[src/rtl/cok_cevrim_denetleyici_pkg.sv]
// Shared types for the multi-cycle M-extension controller: operation codes and FSM states.
package cok_cevrim_denetleyici_pkg;

    typedef enum logic [2:0] {
        OpMul    = 3'd0,
        OpMulh   = 3'd1,
        OpMulhsu = 3'd2,
        OpMulhu  = 3'd3,
        OpDiv    = 3'd4,
        OpDivu   = 3'd5,
        OpRem    = 3'd6,
        OpRemu   = 3'd7
    } mop_e;

    typedef enum logic [1:0] {
        StBosta = 2'd0,
        StBekle = 2'd1,
        StSonuc = 2'd2
    } durum_e;

endpackage

[src/rtl/cok_cevrim_denetleyici_if.sv]
// Bundles the execute-stage request/result and the iterative unit start/done signals.
interface cok_cevrim_denetleyici_if #(
    parameter int unsigned VERI_BIT   = 32,
    parameter int unsigned ETIKET_BIT = 4
);
    logic                  istek_gecerli_i;
    logic [2:0]            istek_kod_i;
    logic [VERI_BIT-1:0]   istek_islec1_i;
    logic [VERI_BIT-1:0]   istek_islec2_i;
    logic [ETIKET_BIT-1:0] istek_etiket_i;
    logic                  bosalt_i;
    logic                  cek_duraklat_i;
    logic                  duraklat_o;
    logic                  birim_baslat_o;
    logic [2:0]            birim_kod_o;
    logic [VERI_BIT-1:0]   birim_islec1_o;
    logic [VERI_BIT-1:0]   birim_islec2_o;
    logic                  birim_iptal_o;
    logic                  birim_bitti_i;
    logic [VERI_BIT-1:0]   birim_sonuc_i;
    logic                  sonuc_gecerli_o;
    logic [VERI_BIT-1:0]   sonuc_o;
    logic [ETIKET_BIT-1:0] sonuc_etiket_o;
    logic                  hata_o;

    // Environment side: execute stage plus the shared unit.
    modport master (
        output istek_gecerli_i, istek_kod_i, istek_islec1_i, istek_islec2_i, istek_etiket_i,
        output bosalt_i, cek_duraklat_i, birim_bitti_i, birim_sonuc_i,
        input  duraklat_o, birim_baslat_o, birim_kod_o, birim_islec1_o, birim_islec2_o,
        input  birim_iptal_o, sonuc_gecerli_o, sonuc_o, sonuc_etiket_o, hata_o
    );

    // Controller side.
    modport slave (
        input  istek_gecerli_i, istek_kod_i, istek_islec1_i, istek_islec2_i, istek_etiket_i,
        input  bosalt_i, cek_duraklat_i, birim_bitti_i, birim_sonuc_i,
        output duraklat_o, birim_baslat_o, birim_kod_o, birim_islec1_o, birim_islec2_o,
        output birim_iptal_o, sonuc_gecerli_o, sonuc_o, sonuc_etiket_o, hata_o
    );

endinterface

[src/rtl/cok_cevrim_denetleyici.sv]
// Sequences a shared iterative mul/div unit for one execute-stage request at a time, with
// flush, watchdog timeout and RISC-V divide corner cases resolved without the unit.
module cok_cevrim_denetleyici
    import cok_cevrim_denetleyici_pkg::*;
#(
    parameter int unsigned VERI_BIT    = 32,
    parameter int unsigned ETIKET_BIT  = 4,
    parameter int unsigned ZAMAN_ASIMI = 64
) (
    input logic                   clk_i,
    input logic                   rst_i,
    cok_cevrim_denetleyici_if.slave bag
);

    localparam int unsigned SAYAC_BIT = (ZAMAN_ASIMI > 1) ? $clog2(ZAMAN_ASIMI) : 1;
    localparam logic [SAYAC_BIT-1:0] SAYAC_SON = SAYAC_BIT'(ZAMAN_ASIMI - 1);
    localparam logic [VERI_BIT-1:0]  TUM_BIR   = '1;
    localparam logic [VERI_BIT-1:0]  EN_NEG    = {1'b1, {(VERI_BIT-1){1'b0}}};

    typedef struct packed {
        logic                ozel;
        logic [VERI_BIT-1:0] deger;
    } kose_t;

    // Divide-by-zero and signed-overflow results defined by the RISC-V M extension.
    function automatic kose_t kose_bul(input mop_e kod, input logic [VERI_BIT-1:0] a,
                                       input logic [VERI_BIT-1:0] b);
        kose_t r;
        r = '0;
        if (kod inside {OpDiv, OpDivu, OpRem, OpRemu}) begin
            if (b == '0) begin
                r.ozel  = 1'b1;
                r.deger = (kod inside {OpRem, OpRemu}) ? a : TUM_BIR;
            end else if ((kod inside {OpDiv, OpRem}) && a == EN_NEG && b == TUM_BIR) begin
                r.ozel  = 1'b1;
                r.deger = (kod == OpDiv) ? EN_NEG : '0;
            end
        end
        return r;
    endfunction

    durum_e                durum_q;
    logic [2:0]            kod_q;
    logic [VERI_BIT-1:0]   islec1_q;
    logic [VERI_BIT-1:0]   islec2_q;
    logic [ETIKET_BIT-1:0] etiket_q;
    logic [VERI_BIT-1:0]   sonuc_q;
    logic [SAYAC_BIT-1:0]  sayac_q;
    logic                  baslat_q;
    logic                  iptal_q;
    logic                  hata_q;
    logic                  gecerli_q;

    logic                  kabul;
    kose_t                 kose;
    logic [SAYAC_BIT-1:0]  sayac_art;

    assign kabul     = bag.istek_gecerli_i && !bag.bosalt_i;
    assign kose      = kose_bul(mop_e'(bag.istek_kod_i), bag.istek_islec1_i, bag.istek_islec2_i);
    assign sayac_art = (sayac_q == SAYAC_SON) ? sayac_q : sayac_q + 1'b1;

    always_ff @(posedge clk_i or posedge rst_i) begin
        if (rst_i) begin
            durum_q   <= StBosta;
            kod_q     <= '0;
            islec1_q  <= '0;
            islec2_q  <= '0;
            etiket_q  <= '0;
            sonuc_q   <= '0;
            sayac_q   <= '0;
            baslat_q  <= 1'b0;
            iptal_q   <= 1'b0;
            hata_q    <= 1'b0;
            gecerli_q <= 1'b0;
        end else begin
            baslat_q <= 1'b0;
            iptal_q  <= 1'b0;
            hata_q   <= 1'b0;
            unique case (durum_q)
                StBosta: begin
                    if (kabul) begin
                        kod_q    <= bag.istek_kod_i;
                        islec1_q <= bag.istek_islec1_i;
                        islec2_q <= bag.istek_islec2_i;
                        etiket_q <= bag.istek_etiket_i;
                        if (kose.ozel) begin
                            sonuc_q   <= kose.deger;
                            gecerli_q <= 1'b1;
                            durum_q   <= StSonuc;
                        end else begin
                            baslat_q <= 1'b1;
                            sayac_q  <= '0;
                            durum_q  <= StBekle;
                        end
                    end
                end
                StBekle: begin
                    sayac_q <= sayac_art;
                    // Priority: flush, then done, then watchdog.
                    if (bag.bosalt_i) begin
                        iptal_q <= 1'b1;
                        durum_q <= StBosta;
                    end else if (bag.birim_bitti_i) begin
                        sonuc_q   <= bag.birim_sonuc_i;
                        gecerli_q <= 1'b1;
                        durum_q   <= StSonuc;
                    end else if (sayac_art == SAYAC_SON) begin
                        hata_q  <= 1'b1;
                        iptal_q <= 1'b1;
                        durum_q <= StBosta;
                    end
                end
                StSonuc: begin
                    if (bag.bosalt_i || !bag.cek_duraklat_i) begin
                        gecerli_q <= 1'b0;
                        durum_q   <= StBosta;
                    end
                end
                default: begin
                    gecerli_q <= 1'b0;
                    durum_q   <= StBosta;
                end
            endcase
        end
    end

    // Stall is raised in the same cycle the request arrives.
    assign bag.duraklat_o      = (durum_q == StBekle) || ((durum_q == StBosta) && kabul);
    assign bag.birim_baslat_o  = baslat_q;
    assign bag.birim_kod_o     = kod_q;
    assign bag.birim_islec1_o  = islec1_q;
    assign bag.birim_islec2_o  = islec2_q;
    assign bag.birim_iptal_o   = iptal_q;
    assign bag.sonuc_gecerli_o = gecerli_q;
    assign bag.sonuc_o         = sonuc_q;
    assign bag.sonuc_etiket_o  = etiket_q;
    assign bag.hata_o          = hata_q;

endmodule

[src/flat_wrapper.sv]
// flat-port wrapper written by rule: the top's interface ports become plain ports
module cok_cevrim_denetleyici_flat import cok_cevrim_denetleyici_pkg::*;
#(
    parameter int unsigned VERI_BIT    = 32,
    parameter int unsigned ETIKET_BIT  = 4,
    parameter int unsigned ZAMAN_ASIMI = 64
)
  (clk_i, rst_i, bag_istek_gecerli_i, bag_istek_kod_i, bag_istek_islec1_i, bag_istek_islec2_i, bag_istek_etiket_i, bag_bosalt_i, bag_cek_duraklat_i, bag_birim_bitti_i, bag_birim_sonuc_i, bag_duraklat_o, bag_birim_baslat_o, bag_birim_kod_o, bag_birim_islec1_o, bag_birim_islec2_o, bag_birim_iptal_o, bag_sonuc_gecerli_o, bag_sonuc_o, bag_sonuc_etiket_o, bag_hata_o);
  cok_cevrim_denetleyici_if #(.VERI_BIT(VERI_BIT), .ETIKET_BIT(ETIKET_BIT)) bag_i ();
  input logic clk_i;
  input logic rst_i;
  input wire logic [$bits(bag_i.istek_gecerli_i)-1:0] bag_istek_gecerli_i;
  input wire logic [$bits(bag_i.istek_kod_i)-1:0] bag_istek_kod_i;
  input wire logic [$bits(bag_i.istek_islec1_i)-1:0] bag_istek_islec1_i;
  input wire logic [$bits(bag_i.istek_islec2_i)-1:0] bag_istek_islec2_i;
  input wire logic [$bits(bag_i.istek_etiket_i)-1:0] bag_istek_etiket_i;
  input wire logic [$bits(bag_i.bosalt_i)-1:0] bag_bosalt_i;
  input wire logic [$bits(bag_i.cek_duraklat_i)-1:0] bag_cek_duraklat_i;
  input wire logic [$bits(bag_i.birim_bitti_i)-1:0] bag_birim_bitti_i;
  input wire logic [$bits(bag_i.birim_sonuc_i)-1:0] bag_birim_sonuc_i;
  output wire logic [$bits(bag_i.duraklat_o)-1:0] bag_duraklat_o;
  output wire logic [$bits(bag_i.birim_baslat_o)-1:0] bag_birim_baslat_o;
  output wire logic [$bits(bag_i.birim_kod_o)-1:0] bag_birim_kod_o;
  output wire logic [$bits(bag_i.birim_islec1_o)-1:0] bag_birim_islec1_o;
  output wire logic [$bits(bag_i.birim_islec2_o)-1:0] bag_birim_islec2_o;
  output wire logic [$bits(bag_i.birim_iptal_o)-1:0] bag_birim_iptal_o;
  output wire logic [$bits(bag_i.sonuc_gecerli_o)-1:0] bag_sonuc_gecerli_o;
  output wire logic [$bits(bag_i.sonuc_o)-1:0] bag_sonuc_o;
  output wire logic [$bits(bag_i.sonuc_etiket_o)-1:0] bag_sonuc_etiket_o;
  output wire logic [$bits(bag_i.hata_o)-1:0] bag_hata_o;
  assign bag_i.istek_gecerli_i = bag_istek_gecerli_i;
  assign bag_i.istek_kod_i = bag_istek_kod_i;
  assign bag_i.istek_islec1_i = bag_istek_islec1_i;
  assign bag_i.istek_islec2_i = bag_istek_islec2_i;
  assign bag_i.istek_etiket_i = bag_istek_etiket_i;
  assign bag_i.bosalt_i = bag_bosalt_i;
  assign bag_i.cek_duraklat_i = bag_cek_duraklat_i;
  assign bag_i.birim_bitti_i = bag_birim_bitti_i;
  assign bag_i.birim_sonuc_i = bag_birim_sonuc_i;
  assign bag_duraklat_o = bag_i.duraklat_o;
  assign bag_birim_baslat_o = bag_i.birim_baslat_o;
  assign bag_birim_kod_o = bag_i.birim_kod_o;
  assign bag_birim_islec1_o = bag_i.birim_islec1_o;
  assign bag_birim_islec2_o = bag_i.birim_islec2_o;
  assign bag_birim_iptal_o = bag_i.birim_iptal_o;
  assign bag_sonuc_gecerli_o = bag_i.sonuc_gecerli_o;
  assign bag_sonuc_o = bag_i.sonuc_o;
  assign bag_sonuc_etiket_o = bag_i.sonuc_etiket_o;
  assign bag_hata_o = bag_i.hata_o;
  cok_cevrim_denetleyici #(.VERI_BIT(VERI_BIT), .ETIKET_BIT(ETIKET_BIT), .ZAMAN_ASIMI(ZAMAN_ASIMI)) u_core (.clk_i(clk_i), .rst_i(rst_i), .bag(bag_i));
endmodule
[config.mk]
export PLATFORM = ihp-sg13g2
export DESIGN_NAME = cok_cevrim_denetleyici_flat
export DESIGN_NICKNAME = d
export VERILOG_FILES = /design/src/rtl/cok_cevrim_denetleyici_pkg.sv /design/src/rtl/cok_cevrim_denetleyici_if.sv /design/src/rtl/cok_cevrim_denetleyici.sv /design/src/flat_wrapper.sv
export SDC_FILE = /design/constraint.sdc
export NUM_CORES = 1
export LEC_CHECK = 0
export ABC_AREA = 1
export ABC_CLOCK_PERIOD_IN_PS = 3200
export BUFFER_PORTS_ARGS = -buffer_cell sg13g2_buf_4
export CAP_MARGIN = 15
export CORE_ASPECT_RATIO = 1.75
export CORE_MARGIN = 18
export CORE_UTILIZATION = 37
export CTS_BUF_LIST = sg13g2_buf_8
export CTS_CLUSTER_SIZE = 5
export DETAILED_ROUTE_END_ITERATION = 8
export SLEW_MARGIN = 20
export SYNTH_ARGS = -nofsm -noshare
export SYNTH_HDL_FRONTEND = slang
export SYNTH_SLANG_ARGS = --single-unit
[constraint.sdc]
create_clock -name clk_i -period 3.2 [get_ports clk_i]
set_input_delay 0.64 -clock clk_i [delete_from_list [all_inputs] [get_ports clk_i]]
set_output_delay 0.64 -clock clk_i [all_outputs]
set_load 0.1 [all_outputs]
[ihp-sg13g2_excerpts/config.mk]
# Some lines of ihp-sg13g2/config.mk
# A value set with ?= is a default, which the design's own settings replace.
export DONT_USE_CELLS += \
sg13g2_lgcp_1 \
sg13g2_sighold \
sg13g2_slgcp_1 \
sg13g2_dfrbp_2
export CORE_MARGIN ?= 17.5
export PLACE_DENSITY ?= 0.65
export MIN_ROUTING_LAYER    ?= Metal2
export MAX_ROUTING_LAYER    ?= Metal5
[ihp-sg13g2_excerpts/tech.lef]
# Some lines of ihp-sg13g2/lef/sg13g2_tech.lef
LAYER Metal2
  TYPE ROUTING ;
  DIRECTION VERTICAL ;
  PITCH 0.48 ;
  WIDTH 0.20 ;
END Metal2
LAYER Metal3
  TYPE ROUTING ;
  DIRECTION HORIZONTAL ;
  PITCH 0.42 ;
  WIDTH 0.20 ;
END Metal3
LAYER Metal4
  TYPE ROUTING ;
  DIRECTION VERTICAL ;
  PITCH 0.48 ;
  WIDTH 0.20 ;
END Metal4
LAYER Metal5
  TYPE ROUTING ;
  DIRECTION HORIZONTAL ;
  PITCH 0.42 ;
  WIDTH 0.20 ;
END Metal5
# Some lines of ihp-sg13g2/lef/sg13g2_stdcell.lef
SITE CoreSite
  CLASS CORE ;
  SIZE 0.48 BY 3.78 ;
END CoreSite
[ihp-sg13g2_excerpts/setRC.tcl]
# Some lines of ihp-sg13g2/setRC.tcl
# kohm/um and pF/um, for estimates until the routed wires are extracted.
set_layer_rc -layer Metal2 -resistance 2.53519E-03 -capacitance 1.69121E-04
set_layer_rc -layer Metal3 -resistance 1.54329E-03 -capacitance 1.82832E-04
set_layer_rc -layer Metal4 -resistance 6.31424E-04 -capacitance 1.66454E-04
set_layer_rc -layer Metal5 -resistance 6.84051E-04 -capacitance 8.57431E-05
set_wire_rc -signal -resistance 2.07259E-03 -capacitance 1.73072E-04
set_wire_rc -clock -resistance 2.48603E-03 -capacitance 1.44812E-04
[ihp-sg13g2_excerpts/cells.lib]
/* Excerpt of the cell library that the flow read, with its values unchanged. It holds, for a
   selection of cell families, the type with the most total area after synthesis of the first run.
   It also covers part of the worst setup path after layout of the first run. Some of that path's
   arcs have their delay table, with only the index points near the path's slews and loads. Where
   several tables fit an arc's edges, the slowest sets its delay; tables that set no delay on this
   path are left out. The other tables are samples, cut to their first index points. Other cells,
   attributes and tables are omitted. */
/* ihp-sg13g2/lib/sg13g2_stdcell_typ_1p20V_25C.lib */
library (sg13g2_stdcell_typ_1p20V_25C) {
  delay_model : table_lookup;
  capacitive_load_unit (1,pf);
  leakage_power_unit : "1pW";
  time_unit : "1ns";
  voltage_unit : "1V";
  nom_temperature : 25;
  nom_voltage : 1.2;
  operating_conditions (sg13g2_stdcell_typ_1p20V_25C) {
    process : 1;
    temperature : 25;
    voltage : 1.2;
  }
  power_lut_template (POWER_7x7ds1) {
    variable_1 : input_transition_time;
    variable_2 : total_output_net_capacitance;
  }
  lu_table_template (TIMING_DELAY_7x7ds1) {
    variable_1 : input_net_transition;
    variable_2 : total_output_net_capacitance;
  }
  power_lut_template (passive_POWER_7x1ds1) {
    variable_1 : input_transition_time;
  }
  cell (sg13g2_dfrbpq_1) {
    area : 48.9888;
    cell_leakage_power : 510.516;
    pin (Q) {
      direction : "output";
      function : "IQ";
      max_capacitance : 0.3;
      timing () {
        related_pin : "CLK";
        timing_sense : non_unate;
        timing_type : rising_edge;
        cell_rise (TIMING_DELAY_7x7ds1) {
          index_1 ("0.0186, 0.0966");
          index_2 ("0.0234, 0.039");
          values ( \
            "0.221556, 0.264872", \
            "0.259702, 0.303134" \
          );
        }
      }
    }
    pin (CLK) {
      direction : "input";
      capacitance : 0.00276968;
      rise_capacitance : 0.00296935;
      fall_capacitance : 0.00253673;
      internal_power () {
        rise_power (passive_POWER_7x1ds1) {
          index_1 ("0.0186, 0.0966, 0.174");
          values ( \
            "0.0110468, 0.0106605, 0.0106869" \
          );
        }
      }
    }
    pin (D) {
      direction : "input";
      capacitance : 0.00141962;
      rise_capacitance : 0.00140953;
      fall_capacitance : 0.00142972;
    }
    pin (RESET_B) {
      direction : "input";
      capacitance : 0.00508666;
      rise_capacitance : 0.00509659;
      fall_capacitance : 0.00507838;
    }
    ff (IQ,IQN) {
      clear : "RESET_B'";
      clocked_on : "CLK";
      next_state : "D";
    }
  }
  cell (sg13g2_mux2_1) {
    area : 18.144;
    cell_leakage_power : 246.339;
    pin (X) {
      direction : "output";
      function : "(!S*A0)+(S*A1)";
      max_capacitance : 0.3;
    }
    pin (A0) {
      direction : "input";
      capacitance : 0.00278055;
      rise_capacitance : 0.00282301;
      fall_capacitance : 0.00273808;
    }
    pin (A1) {
      direction : "input";
      capacitance : 0.00288461;
      rise_capacitance : 0.0029269;
      fall_capacitance : 0.00284232;
    }
    pin (S) {
      direction : "input";
      capacitance : 0.00505031;
      rise_capacitance : 0.00509659;
      fall_capacitance : 0.00500403;
    }
  }
  cell (sg13g2_nand2_1) {
    area : 7.2576;
    cell_leakage_power : 81.2456;
    pin (Y) {
      direction : "output";
      function : "!(A*B)";
      max_capacitance : 0.3;
      internal_power () {
        related_pin : "B";
        rise_power (POWER_7x7ds1) {
          index_1 ("0.0186, 0.0966");
          index_2 ("0.001, 0.0234, 0.039");
          values ( \
            "0.00191815, 0.00206323, 0.00203896", \
            "0.00176814, 0.00192937, 0.00193448" \
          );
        }
      }
    }
    pin (A) {
      direction : "input";
      capacitance : 0.00288593;
      rise_capacitance : 0.00292764;
      fall_capacitance : 0.00284422;
    }
    pin (B) {
      direction : "input";
      capacitance : 0.00297812;
      rise_capacitance : 0.00309603;
      fall_capacitance : 0.0028602;
    }
  }
  cell (sg13g2_nand3_1) {
    area : 9.072;
    pin (Y) {
      direction : "output";
      function : "!(A*B*C)";
      max_capacitance : 0.3;
      timing () {
        related_pin : "B";
        timing_sense : negative_unate;
        timing_type : combinational;
        cell_fall (TIMING_DELAY_7x7ds1) {
          index_1 ("0.0186, 0.0966, 0.174");
          index_2 ("0.001, 0.0234");
          values ( \
            "0.0533148, 0.188643", \
            "0.0793009, 0.223065", \
            "0.0964369, 0.254611" \
          );
        }
      }
    }
    pin (A) {
      direction : "input";
      capacitance : 0.00287977;
      rise_capacitance : 0.00291574;
      fall_capacitance : 0.0028438;
    }
    pin (B) {
      direction : "input";
      capacitance : 0.00300949;
      rise_capacitance : 0.00311491;
      fall_capacitance : 0.00290407;
    }
    pin (C) {
      direction : "input";
      capacitance : 0.00297917;
      rise_capacitance : 0.00310025;
      fall_capacitance : 0.00285809;
    }
  }
  cell (sg13g2_nor2_2) {
    area : 10.8864;
    pin (Y) {
      direction : "output";
      function : "!(A+B)";
      max_capacitance : 0.3;
      timing () {
        related_pin : "B";
        timing_sense : negative_unate;
        timing_type : combinational;
        cell_rise (TIMING_DELAY_7x7ds1) {
          index_1 ("0.0966, 0.174");
          index_2 ("0.001, 0.0234");
          values ( \
            "0.0515849, 0.133242", \
            "0.062146, 0.161613" \
          );
        }
      }
    }
    pin (A) {
      direction : "input";
      capacitance : 0.00580332;
      rise_capacitance : 0.0057576;
      fall_capacitance : 0.00584904;
    }
    pin (B) {
      direction : "input";
      capacitance : 0.00560432;
      rise_capacitance : 0.00575112;
      fall_capacitance : 0.00545751;
    }
  }
  cell (sg13g2_o21ai_1) {
    area : 9.072;
    cell_leakage_power : 126.64;
    pin (Y) {
      direction : "output";
      function : "!((A1+A2)*B1)";
      max_capacitance : 0.3;
      timing () {
        related_pin : "B1";
        timing_sense : negative_unate;
        timing_type : combinational;
        when : "(!A1 * A2)";
        cell_rise (TIMING_DELAY_7x7ds1) {
          index_1 ("0.174, 0.3294");
          index_2 ("0.001, 0.0234");
          values ( \
            "0.0625123, 0.18345", \
            "0.0802571, 0.241576" \
          );
        }
      }
    }
    pin (A1) {
      direction : "input";
      capacitance : 0.00337155;
      rise_capacitance : 0.00346418;
      fall_capacitance : 0.00327892;
    }
    pin (A2) {
      direction : "input";
      capacitance : 0.0033406;
      rise_capacitance : 0.00352754;
      fall_capacitance : 0.00315366;
    }
    pin (B1) {
      direction : "input";
      capacitance : 0.00320963;
      rise_capacitance : 0.00329962;
      fall_capacitance : 0.00311964;
    }
  }
}
# Use of the excerpt's cells after synthesis of the first run
# cell_type n total_area_um2
set synth_cell_usage {}
lappend synth_cell_usage {dfrbpq_1 115 5633.7}
lappend synth_cell_usage {nand2_1 124 899.9}
lappend synth_cell_usage {mux2_1 37 671.3}
lappend synth_cell_usage {o21ai_1 70 635.0}
lappend synth_cell_usage {nand3_1 44 399.2}
lappend synth_cell_usage {nor2_2 1 10.9}
lappend synth_cell_usage {{other types (15)} 250 2393.2}
lappend synth_cell_usage {{all cells} 641 10643.3}

# Worst setup path after layout of the first run, arc by arc
# Loads are pin plus wire capacitance. Wire resistance can move a delay away from a plain table lookup.
dict set report layout_launch {
  path_kind {flip-flop to flip-flop}
  launch_clk_at_ns 0.2931
}
# cell_type pins edge_in_out wire_delay_in_ns in_slew_ns fanout load_cap_pF arc_delay_ns
set layout_path_arcs {}
lappend layout_path_arcs {dfrbpq_1 {CLK to Q} {rise to rise} 0.0000 0.0239 6 0.0290 0.2395}
lappend layout_path_arcs {nand3_1 {A to Y} {rise to fall} 0.0004 0.1235 3 0.0164 0.1813}
lappend layout_path_arcs {nor2_2 {B to Y} {fall to rise} 0.0002 0.1651 3 0.0104 0.1020}
lappend layout_path_arcs {nand3_1 {A to Y} {rise to fall} 0.0000 0.0819 6 0.0234 0.2099}
lappend layout_path_arcs {o21ai_1 {B1 to Y} {fall to rise} 0.0003 0.2100 1 0.0045 0.0868}
lappend layout_path_arcs {nand3_1 {B to Y} {rise to fall} 0.0000 0.0851 3 0.0182 0.1849}
lappend layout_path_arcs {a21oi_2 {A1 to Y} {fall to rise} 0.0003 0.1727 7 0.0413 0.2183}
lappend layout_path_arcs {buf_1 {A to X} {rise to rise} 0.0007 0.1976 8 0.0423 0.2278}
lappend layout_path_arcs {buf_1 {A to X} {rise to rise} 0.0012 0.1780 8 0.0358 0.2061}
lappend layout_path_arcs {buf_1 {A to X} {rise to rise} 0.0005 0.1520 7 0.0305 0.1843}
lappend layout_path_arcs {nand3_1 {B to Y} {rise to fall} 0.0004 0.1307 1 0.0081 0.1346}
lappend layout_path_arcs {nand2_2 {B to Y} {fall to rise} 0.0001 0.0980 1 0.0018 0.0505}
dict set report layout_capture {
  t_arrival_ns 2.3232
  required_time_ns 3.3779
  setup_slack_ns 1.0548
}

==> flow_summary.yaml, run 1 <==
die:
  boundaryPins: 217
  dieArea_um2: 42800
  coreArea_um2: 28500
  nWellTaps: 0
  start_util_pct: 37.4
  row_count: 59
  fp.dieH_um: 260
  die_w_um: 164
clock_network:
  cts_max_level: 5
  cts_hold_buffers: 0
  clkTransAtPathRegs_ps: 20
  numCtsBuffers: 49
  cts_resized: 0
  post-cts-setup-buffer-count: 0
  cts.path.max_buffers: 3
  clockRootBuffer: "buf_8"
  cts.sinks: 115
  cts_tree: "done"
  clk_latency_ps: 300
final_layout:
  drive_gt1_share_pct: 34.3
  nNetsFinal: 1046
  layout.area.seq_um2: 5630
  fin_cells: 948
  diodes: 0
  synthToLayoutAreaGrowth_pct: 41.2
  multiInputGateArea_um2: 4280
  fill_cells: 1637
  final_cell_mix: "buf_4 (216), nand2_1 (124), dfrbpq_1 (115)"
  layout_commonest_cell: "buf_4"
sta:
  tns_ps: 0
  min_period_ps: 2150
  fmaxAchievable_ghz: 0.466
  fin_skew_ps: 6.12
  setup_viol: 0
  hold_viol_final: 0
  tightestPinTransition_ps: 383
  setup_ws_ps: 1050
  rsz0062_at_grt: "false"
  slew_headroom_pct: 84.7
  drv_slew: 0
  finalCritPeriodShare_pct: 67.0
  drv_fanout: 1
worst_setup_path:
  rr_endpoint: "u_core.bag.sonuc_o[29]"
  worst_r2r_path_depth: 11
  path_common_cell: "nand3_1"
  max_stage_delay_ps: 240
  r2r_start: "u_core.sayac_q[0]"
  slowest_stage: "dfrbpq_1"
  worstPathRequired_ps: 3380
  cp-start-kind: "flop"
  cp.arrival_ps: 2320
  worst_setup_path_end_kind: "flop"
  endpoint: "u_core.bag.sonuc_o[29]"
  path_class: "reg2reg"
  r2r_setup_slack_ps: 1050
  crit_path_start: "u_core.sayac_q[0]"
  crit_fanout: 8
  worstPathCellList: "nand3_1 > nor2_2 > nand3_1 > o21ai_1 > nand3_1 > a21oi_2 > buf_1 > buf_1 > buf_1 > nand3_1 > nand2_2"
detailed_routing:
  route.metal3.wl_um: 13000
  drt_wl_total_um: 27800
  wl_per_cell_um: 29.3
  wl_metal2_um: 14600
  detail-route-antenna-nets: 0
  dr_wl_metal4_um: 196
  num_vias: 5140
  drc: 0
  viasPerCell: 5.42
  drt_pass1_iterations: 4
  drt_iter0_markers: 252
yosys:
  syn_nets: 750
  ys_top_cells_by_area: "dfrbpq_1 (53%), nand2_1 (8.5%), mux2_1 (6.3%), o21ai_1 (6.0%), nand2_2 (5.8%)"
  ys_warn_count: 1
  syn_area_um2: 10600
  yosysSeqAreaShare_pct: 52.9
  syn_inst: 641
  ys_ff_latch: 115
  avgSynthCellArea_um2: 16.6
  synth_largest_area_cell: "dfrbpq_1"
  synth.distinct_cells: 21
  synth_top_area_share_pct: 52.9
placed_design:
  port_buffers: 216
  dp_hpwl_um: 22600
  place_congestion: 0.545
  post-place-ws_ps: 815
  dp.cells: 886
run_status:
  outcome: "finished with violations"
  violations: "fanout limit"
global_route:
  grt_usage_pct: 8.96
  grt_pass1_wl_um: 42100
  grt_pass1_vias: 5663
  grt-ovfl-total: 0
  antenna_found_initial: 0
  grt_max_degree: 17
power:
  ir_drop_mv: 14.2
  p_leak_nw: 956
  total_power_mw: 8.91
  power_density_nw_per_um2: 593
run:
  cap_violations: 0
hold_path:
  holdCritPathClass: "reg2reg"
==> worst min-delay path by stage <==
stage                                        from                            end  slack [ps]  cells past startpoint
floorplan                       u_core.sayac_q[4]              u_core.sayac_q[4]         290                      2
global placement     u_core.bag.birim_islec1_o[2]   u_core.bag.birim_islec1_o[2]         280                      2
detailed placement         u_core.bag.sonuc_o[17]         u_core.bag.sonuc_o[17]         280                      2
CTS                        u_core.bag.sonuc_o[17]         u_core.bag.sonuc_o[17]         290                      2
global route               u_core.bag.sonuc_o[12]         u_core.bag.sonuc_o[12]         300                      2
finish              u_core.bag.birim_islec1_o[30]  u_core.bag.birim_islec1_o[30]         290                      2
==> synth_stat cells <==
master and count:
a21o_1 37, a21oi_1 10, a21oi_2 1, buf_1 29, buf_16 3, buf_4 4
buf_8 3, dfrbpq_1 115, inv_1 46, mux2_1 37, nand2_1 124, nand2_2 57
nand2b_1 1, nand3_1 44, nand4_1 2, nor2_1 48, nor2_2 1, nor2b_1 4
nor3_1 3, o21ai_1 70, xnor2_1 2
==> routing by layer <==
metal   GRT usage (%)  part of all wire [%]
Metal2           22.2                    53
Metal5              0                     0
Metal4              0                  0.71
Metal3           14.3                    47
==> flip-flops by register name, summed over array words and instances (netlist names) <==
signal / cells
u_core.bag.birim_islec1_o: 32
u_core.bag.birim_islec2_o: 32
u_core.bag.sonuc_o: 32
u_core.sayac_q: 6
u_core.bag.sonuc_etiket_o: 4
u_core.bag.birim_kod_o: 3
u_core.durum_q: 2
u_core.bag.birim_baslat_o: 1
u_core.bag.birim_iptal_o: 1
u_core.bag.hata_o: 1
u_core.bag.sonuc_gecerli_o: 1
==> power breakdown <==
group	total, mW	internal [mW]	switching, mW
Clock	1.67	1.13	0.538
Combinational	4.08	1.11	2.97
Sequential	3.16	2.89	0.267
Total	8.91	5.13	3.78
==> through the flow <==
stage,instance area (um^2),hold WS (ps),util (%)
after floorplan,10600,289,-
after global placement,13800,281,48.5
after detailed placement,13800,282,48.5
after CTS,15000,291,52.8
after global routing,15000,301,52.8
final,15000,286,52.8
==> cells by family after synthesis <==
kind of cell	Yosys count	share of synthesized area (%)
buffers and inverters	85	6.82
AND/OR/NAND/NOR	284	22.3
multiplexers	37	6.31
AO/OA/AOI/OAI	118	11.4
XOR/XNOR	2	0.273
flip-flops	115	52.9
==> worst max-delay path: cells and delay by family (launching register included) <==
kind,cells,cell delay [ps]
AND/OR/NAND/NOR,6,850
buffers and inverters,3,620
AO/OA/AOI/OAI,2,310
flip-flops,1,240
==> final cells by class <==
class	instances	area share (%)
multi-input cells	441	28.5
inverters	46	1.67
clock buffers	49	7.69
repair buffers	284	24.2
clock inverters	13	0.471
flip-flops and latches	115	37.5
(Power assumes the default switching activity.)
==> run 2, diff against run 1 <==
--- a/config.mk
+++ b/config.mk
@@ -5,8 +5,8 @@
 export SDC_FILE = /design/constraint.sdc
 export NUM_CORES = 1
 export LEC_CHECK = 0
-export ABC_AREA = 1
-export ABC_CLOCK_PERIOD_IN_PS = 3200
+export ABC_AREA = 0
+export ABC_CLOCK_PERIOD_IN_PS = 2000
 export BUFFER_PORTS_ARGS = -buffer_cell sg13g2_buf_4
 export CAP_MARGIN = 15
 export CORE_ASPECT_RATIO = 1.75
==> constraint.sdc (replaced) <==
create_clock -name clk_i -period 2 [get_ports clk_i]
set_input_delay 0.4 -clock clk_i [delete_from_list [all_inputs] [get_ports clk_i]]
set_output_delay 0.4 -clock clk_i [all_outputs]
set_load 0.1 [all_outputs]
==> flow_summary.yaml, run 2 <==
global_route:
  grt_max_degree: 17
  grt-ovfl-total: 0
  grt_pass1_wl_um: 40000
  metal4_usage_pct: 0
  grt_busiest_layer: "Metal2"
  grt_usage_pct: 8.99
  grtUsagemetal2_pct: 22.5
  use_metal3_pct: 14.4
  grt_pass1_vias: 5081
  antenna_found_initial: 0
die:
  dieArea_um2: 40400
  row_count: 57
  nWellTaps: 0
  coreArea_um2: 26600
  start_util_pct: 37.4
  boundaryPins: 217
  fp.dieH_um: 253
  die_w_um: 160
detailed_routing:
  drc: 0
  num_vias: 4604
  drt_wl_total_um: 26600
  viasPerCell: 5.93
  detail-route-antenna-nets: 0
  drt_iter0_markers: 237
  drt_pass1_iterations: 7
  wl_per_cell_um: 34.3
clock_network:
  clkTransAtPathRegs_ps: 20
  numCtsBuffers: 49
  cts_resized: 0
  cts_tree: "done"
  cts.sinks: 115
  cts_max_level: 5
  cts_hold_buffers: 0
  cts.path.max_buffers: 3
  clk_latency_ps: 290
  post-cts-setup-buffer-count: 0
  clockRootBuffer: "buf_8"
sta:
  fin_skew_ps: 2.89
  drv_slew: 0
  setup_viol: 0
  hold_viol_final: 0
  tightestPinTransition_ps: 328
  drv_fanout: 1
  fin_hold_ws_ps: 259
  finalCritPeriodShare_pct: 82.9
  slew_headroom_pct: 86.9
  fmaxAchievable_ghz: 0.603
  min_period_ps: 1660
  rsz0062_at_grt: "false"
yosys:
  ys_ff_latch: 115
  synth_largest_area_cell: "dfrbpq_1"
  avgSynthCellArea_um2: 21.5
  synth.distinct_cells: 28
  syn_nets: 570
  yosysMostFrequentCell: "dfrbpq_1"
  ys.flop_type: "dfrbpq_1"
  ys_warn_count: 1
  syn_area_um2: 9930
  syn_inst: 461
  yosys-top-cells-count: "dfrbpq_1 (115), mux2_1 (100), a21o_1 (35)"
  ys_top_cells_by_area: "dfrbpq_1 (57%), mux2_1 (18%), a21o_1 (4.5%), nor3_1 (3.1%), nor2b_1 (3.0%)"
  synth_top_area_share_pct: 56.7
  yosysSeqAreaShare_pct: 56.7
placed_design:
  place_area_um2: 13400
  port_buffers: 216
  dp_hpwl_um: 22000
  place_congestion: 0.584
run_status:
  violations: "fanout limit"
  outcome: "finished with violations"
final_layout:
  drive_gt1_share_pct: 37.5
  nNetsFinal: 875
  stdcell_area_um2: 14600
  synthToLayoutAreaGrowth_pct: 46.9
  final_cell_mix: "buf_4 (220), dfrbpq_1 (115), mux2_1 (100)"
  layout_commonest_cell: "buf_4"
  diodes: 0
worst_setup_path:
  worstPathCellList: "buf_4 > nand4_1 > nor4_2 > and4_1 > a221oi_1 > nor2_2 > buf_1 > buf_8 > mux2_1"
  crit_buf_inv: 3
  cp-start-kind: "input pin"
  path_class: "in2reg"
  cp_top_family: "simple AND/OR/NAND/NOR gates"
  worst_setup_path_end_kind: "flop"
  slowest_stage: "nand4_1"
  cp.arrival_ps: 1830
  crit_fanout: 8
  max_stage_delay_ps: 260
  worstPathRequired_ps: 2170
power:
  power_density_nw_per_um2: 612
  ir_drop_mv: 19.7
  p_leak_nw: 884
run:
  cap_violations: 0
hold_path:
  holdCritPathClass: "in2reg"
run 2: cell count changes after synthesis, moves of 31 or more:
cell | before | now
nand3_1 | 44 | 4
nor2_1 | 48 | 9
nand2_1 | 124 | 11
inv_1 | 46 | 14
nor3_1 | 3 | 34
nand2_2 | 57 | 0
mux2_1 | 37 | 100
o21ai_1 | 70 | 12
run 2: area by class of cell:
class	instances	area, um^2
clock buffer	49	1160
clock inverter	13	70.8
fill	1401	12000
inverter	14	78.0
multi-input combinational	300	3920
sequential	115	5630
timing repair buffer	286	3730
run 2: stage by stage:
| stage | instances | worst slack, ps | total power, mW | setup TNS (ps) | util (%) |
|---|---|---|---|---|---|
| 6_report | 777 | 341 | 8.92 | 0 | 54.9 |
| 5_1_grt | 777 | 260 | 9.20 | 0 | 54.9 |
| 4_1_cts | 777 | 320 | 8.97 | 0 | 54.9 |
| 3_5_place_dp | 715 | -4.04 | 6.32 | -4.09 | 50.3 |
| 3_3_place_gp | 715 | 13.6 | 6.30 | 0 | 50.3 |
| 2_1_floorplan | 461 | 235 | 5.50 | 0 | - |
run 2: path summary, 6_finish.rpt:
check                      cells after the start                       endpoint               start  slack [ps]
max                                            9         u_core.bag.sonuc_o[28]  bag_istek_kod_i[2]         340
min                                            2              u_core.bag.hata_o   bag_birim_bitti_i         260
max reg2reg                                    7         u_core.bag.sonuc_o[10]   u_core.durum_q[0]         470
min reg2reg                                    2              u_core.sayac_q[4]   u_core.sayac_q[4]         300
max in group asynchronous                      4   u_core.bag.birim_islec1_o[6]               rst_i        1050
min in group asynchronous                      2  u_core.bag.birim_islec1_o[24]               rst_i         400
run 2: cell families (layout without fill, tap and decap cells):
kind of cell / count (synthesis) / in the layout / synth area share [%]
compound gates: 61 / 61 / 7.00
buf+inv: 46 / 362 / 3.86
flops: 115 / 115 / 56.7
mux: 102 / 102 / 18.7
simple gates: 137 / 137 / 13.7
run 2: report_power, final:
group          total [mW]  internal (mW)  switching, mW
Sequential           3.80           3.63          0.173
Clock                2.64           1.81          0.835
Combinational        2.48          0.762           1.72
run 2: layer usage:
layer,vias to the layer above,routed length [um]
Metal3,52,12300
Metal1,2376,-
Metal4,2,389
Metal5,-,1
Metal2,2174,13900
==> run 3, diff against run 2 <==
--- a/config.mk
+++ b/config.mk
@@ -5,8 +5,8 @@
 export SDC_FILE = /design/constraint.sdc
 export NUM_CORES = 1
 export LEC_CHECK = 0
-export ABC_AREA = 0
-export ABC_CLOCK_PERIOD_IN_PS = 2000
+export ABC_AREA = 1
+export ABC_CLOCK_PERIOD_IN_PS = 1600
 export BUFFER_PORTS_ARGS = -buffer_cell sg13g2_buf_4
 export CAP_MARGIN = 15
 export CORE_ASPECT_RATIO = 1.75
==> constraint.sdc (replaced) <==
create_clock -name clk_i -period 1.6 [get_ports clk_i]
set_input_delay 0.32 -clock clk_i [delete_from_list [all_inputs] [get_ports clk_i]]
set_output_delay 0.32 -clock clk_i [all_outputs]
set_load 0.1 [all_outputs]
==> flow_summary.yaml, run 3 (synthesized netlist as in run 1, its figures left out) <==
run_status:
  outcome: "finished with violations"
  violations: "fanout limit"
clock_network:
  numCtsBuffers: 49
  clockRootBuffer: "buf_8"
  cts.sinks: 115
  clkTransAtPathRegs_ps: 20
  cts.path.max_buffers: 3
  cts_tree: "done"
  cts_max_level: 5
  clk_latency_ps: 300
final_layout:
  drive_gt1_share_pct: 36.2
  diodes: 0
  final_cell_mix: "buf_4 (220), nand2_1 (118), dfrbpq_1 (114)"
  synthToLayoutAreaGrowth_pct: 50.6
  nNetsFinal: 1118
  fill_cells: 1614
  layout_commonest_cell: "buf_4"
  final_util_pct: 56.3
hold_path:
  holdCritPathClass: "in2reg"
  worstHoldPathCells: 2
  min_to: "u_core.bag.sonuc_etiket_o[3]"
  worstHoldStart: "bag_istek_etiket_i[3]"
die:
  coreArea_um2: 28500
  start_util_pct: 37.4
  fp.dieH_um: 260
  boundaryPins: 217
  dieArea_um2: 42800
  die_w_um: 164
  nWellTaps: 0
  row_count: 59
global_route:
  antenna_found_initial: 0
  grt_pass1_wl_um: 42600
  grt_usage_pct: 9.03
  grt_max_degree: 17
  grt-ovfl-total: 0
  grt_pass1_vias: 5928
worst_setup_path:
  path_class: "reg2reg"
  rr_endpoint: "u_core.bag.sonuc_o[0]"
  r2r_setup_slack_ps: 70
  cp-start-kind: "flop"
  worstPathRequired_ps: 1780
  worst_setup_path_end_kind: "flop"
  crit_fanout: 8
  worst_r2r_path_depth: 11
  cp.arrival_ps: 1720
  r2r_start: "u_core.sayac_q[2]"
sta:
  tns_ps: 0
  fin_skew_ps: 9.03
  tightestPinTransition_ps: 247
  rsz0062_at_grt: "true"
  fmaxAchievable_ghz: 0.652
  min_period_ps: 1530
  hold_viol_final: 0
  finalCritPeriodShare_pct: 95.9
  setup_viol: 0
  drv_slew: 0
  drv_fanout: 1
  slew_headroom_pct: 90.1
run:
  cap_violations: 0
placed_design:
  port_buffers: 216
  place_congestion: 0.552
  dp_hpwl_um: 23200
detailed_routing:
  drt_wl_total_um: 28400
  drc: 0
  num_vias: 5424
  wl_per_cell_um: 27.9
  viasPerCell: 5.32
  drt_iter0_markers: 283
  drt_pass1_iterations: 4
  detail-route-antenna-nets: 0
power:
  seq_power_share_pct: 34.7
  p_sw_share_pct: 41.9
  total_power_mw: 18.2
  power.share.clock_pct: 18.3
  comb_power_share_pct: 47.1
  p_leak_nw: 907
  ir_drop_mv: 34.5
  p_int_mw: 10.6
  p_sw_mw: 7.64
  power_density_nw_per_um2: 1140
## run 3: timing repair
action / 4_1_cts / 5_1_grt
gates resized for setup: 0 / 14
hold buffers: 0 / 0
hold endpoints to repair: 0 / 0
setup endpoints to repair: 0 / 30
setup buffers: 0 / 7
## run 3: layout make-up
type                            instances  area [um^2]  share of cell area [%]
Timing Repair Buffer                  356         4610                    28.7
Clock inverter                         13         70.8                   0.441
Multi-Input combinational cell        441         4310                    26.9
Sequential cell                       115         5640                    35.1
Inverter                               46          252                    1.57
Clock buffer                           49         1160                    7.21
## run 3: critical path, cell delays in order, from the launching register on
cell      delay (ps)
dfrbpq_2         190
nand3_1          150
buf_1            110
xnor2_1          130
o21ai_1          130
nand3_1          160
a21oi_2          150
nand2_2          110
buf_8            120
buf_16            90
nand2_2           30
nand2_2           50
## run 3: worst max path at each step
| stage | slack [ps] | cells after the start | from | to |
|---|---|---|---|---|
| 2_1_floorplan | 60 | 1 | rst_i | u_core.bag.birim_baslat_o |
| 6_report | 70 | 11 | u_core.sayac_q[2] | u_core.bag.sonuc_o[0] |
| 3_5_place_dp | -130 | 15 | bag_istek_islec1_i[20] | u_core.bag.sonuc_o[0] |
| 3_3_place_gp | -120 | 15 | bag_istek_islec1_i[20] | u_core.bag.sonuc_o[30] |
| 4_1_cts | 40 | 10 | u_core.sayac_q[2] | u_core.bag.sonuc_o[8] |
| 5_1_grt | -40 | 11 | u_core.sayac_q[0] | u_core.bag.sonuc_o[11] |
## run 3: power groups by stage
stage | Clock, mW | Combinational (mW) | Sequential (mW)
after detailed placement | 0 | 8.48 | 6.34
after global routing | 3.53 | 8.94 | 6.43
final | 3.33 | 8.57 | 6.31
after floorplan | 0 | 1.62 | 10.6
after global placement | 0 | 8.43 | 6.32
after CTS | 3.35 | 8.50 | 6.33
## run 3: metrics by stage
step                hold slack, ps  worst slack, ps  cell area (um^2)  std cells
floorplan                      289             64.2             10700        641
global placement               279             -120             14600        951
detailed placement             282             -129             14600        951
CTS                            207             40.4             15900       1013
global route                   187            -43.0             16000       1020
finish                         221             66.0             16000       1020
## run 3: metal layers
metal / wire length [um] / up-vias / global-route usage (%)
Metal2: 14900 / 2428 / 22.1
Metal4: 242 / 0 / 0
Metal1: - / 2942 / -
Metal3: 13300 / 54 / 14.6
Metal5: 0 / - / 0
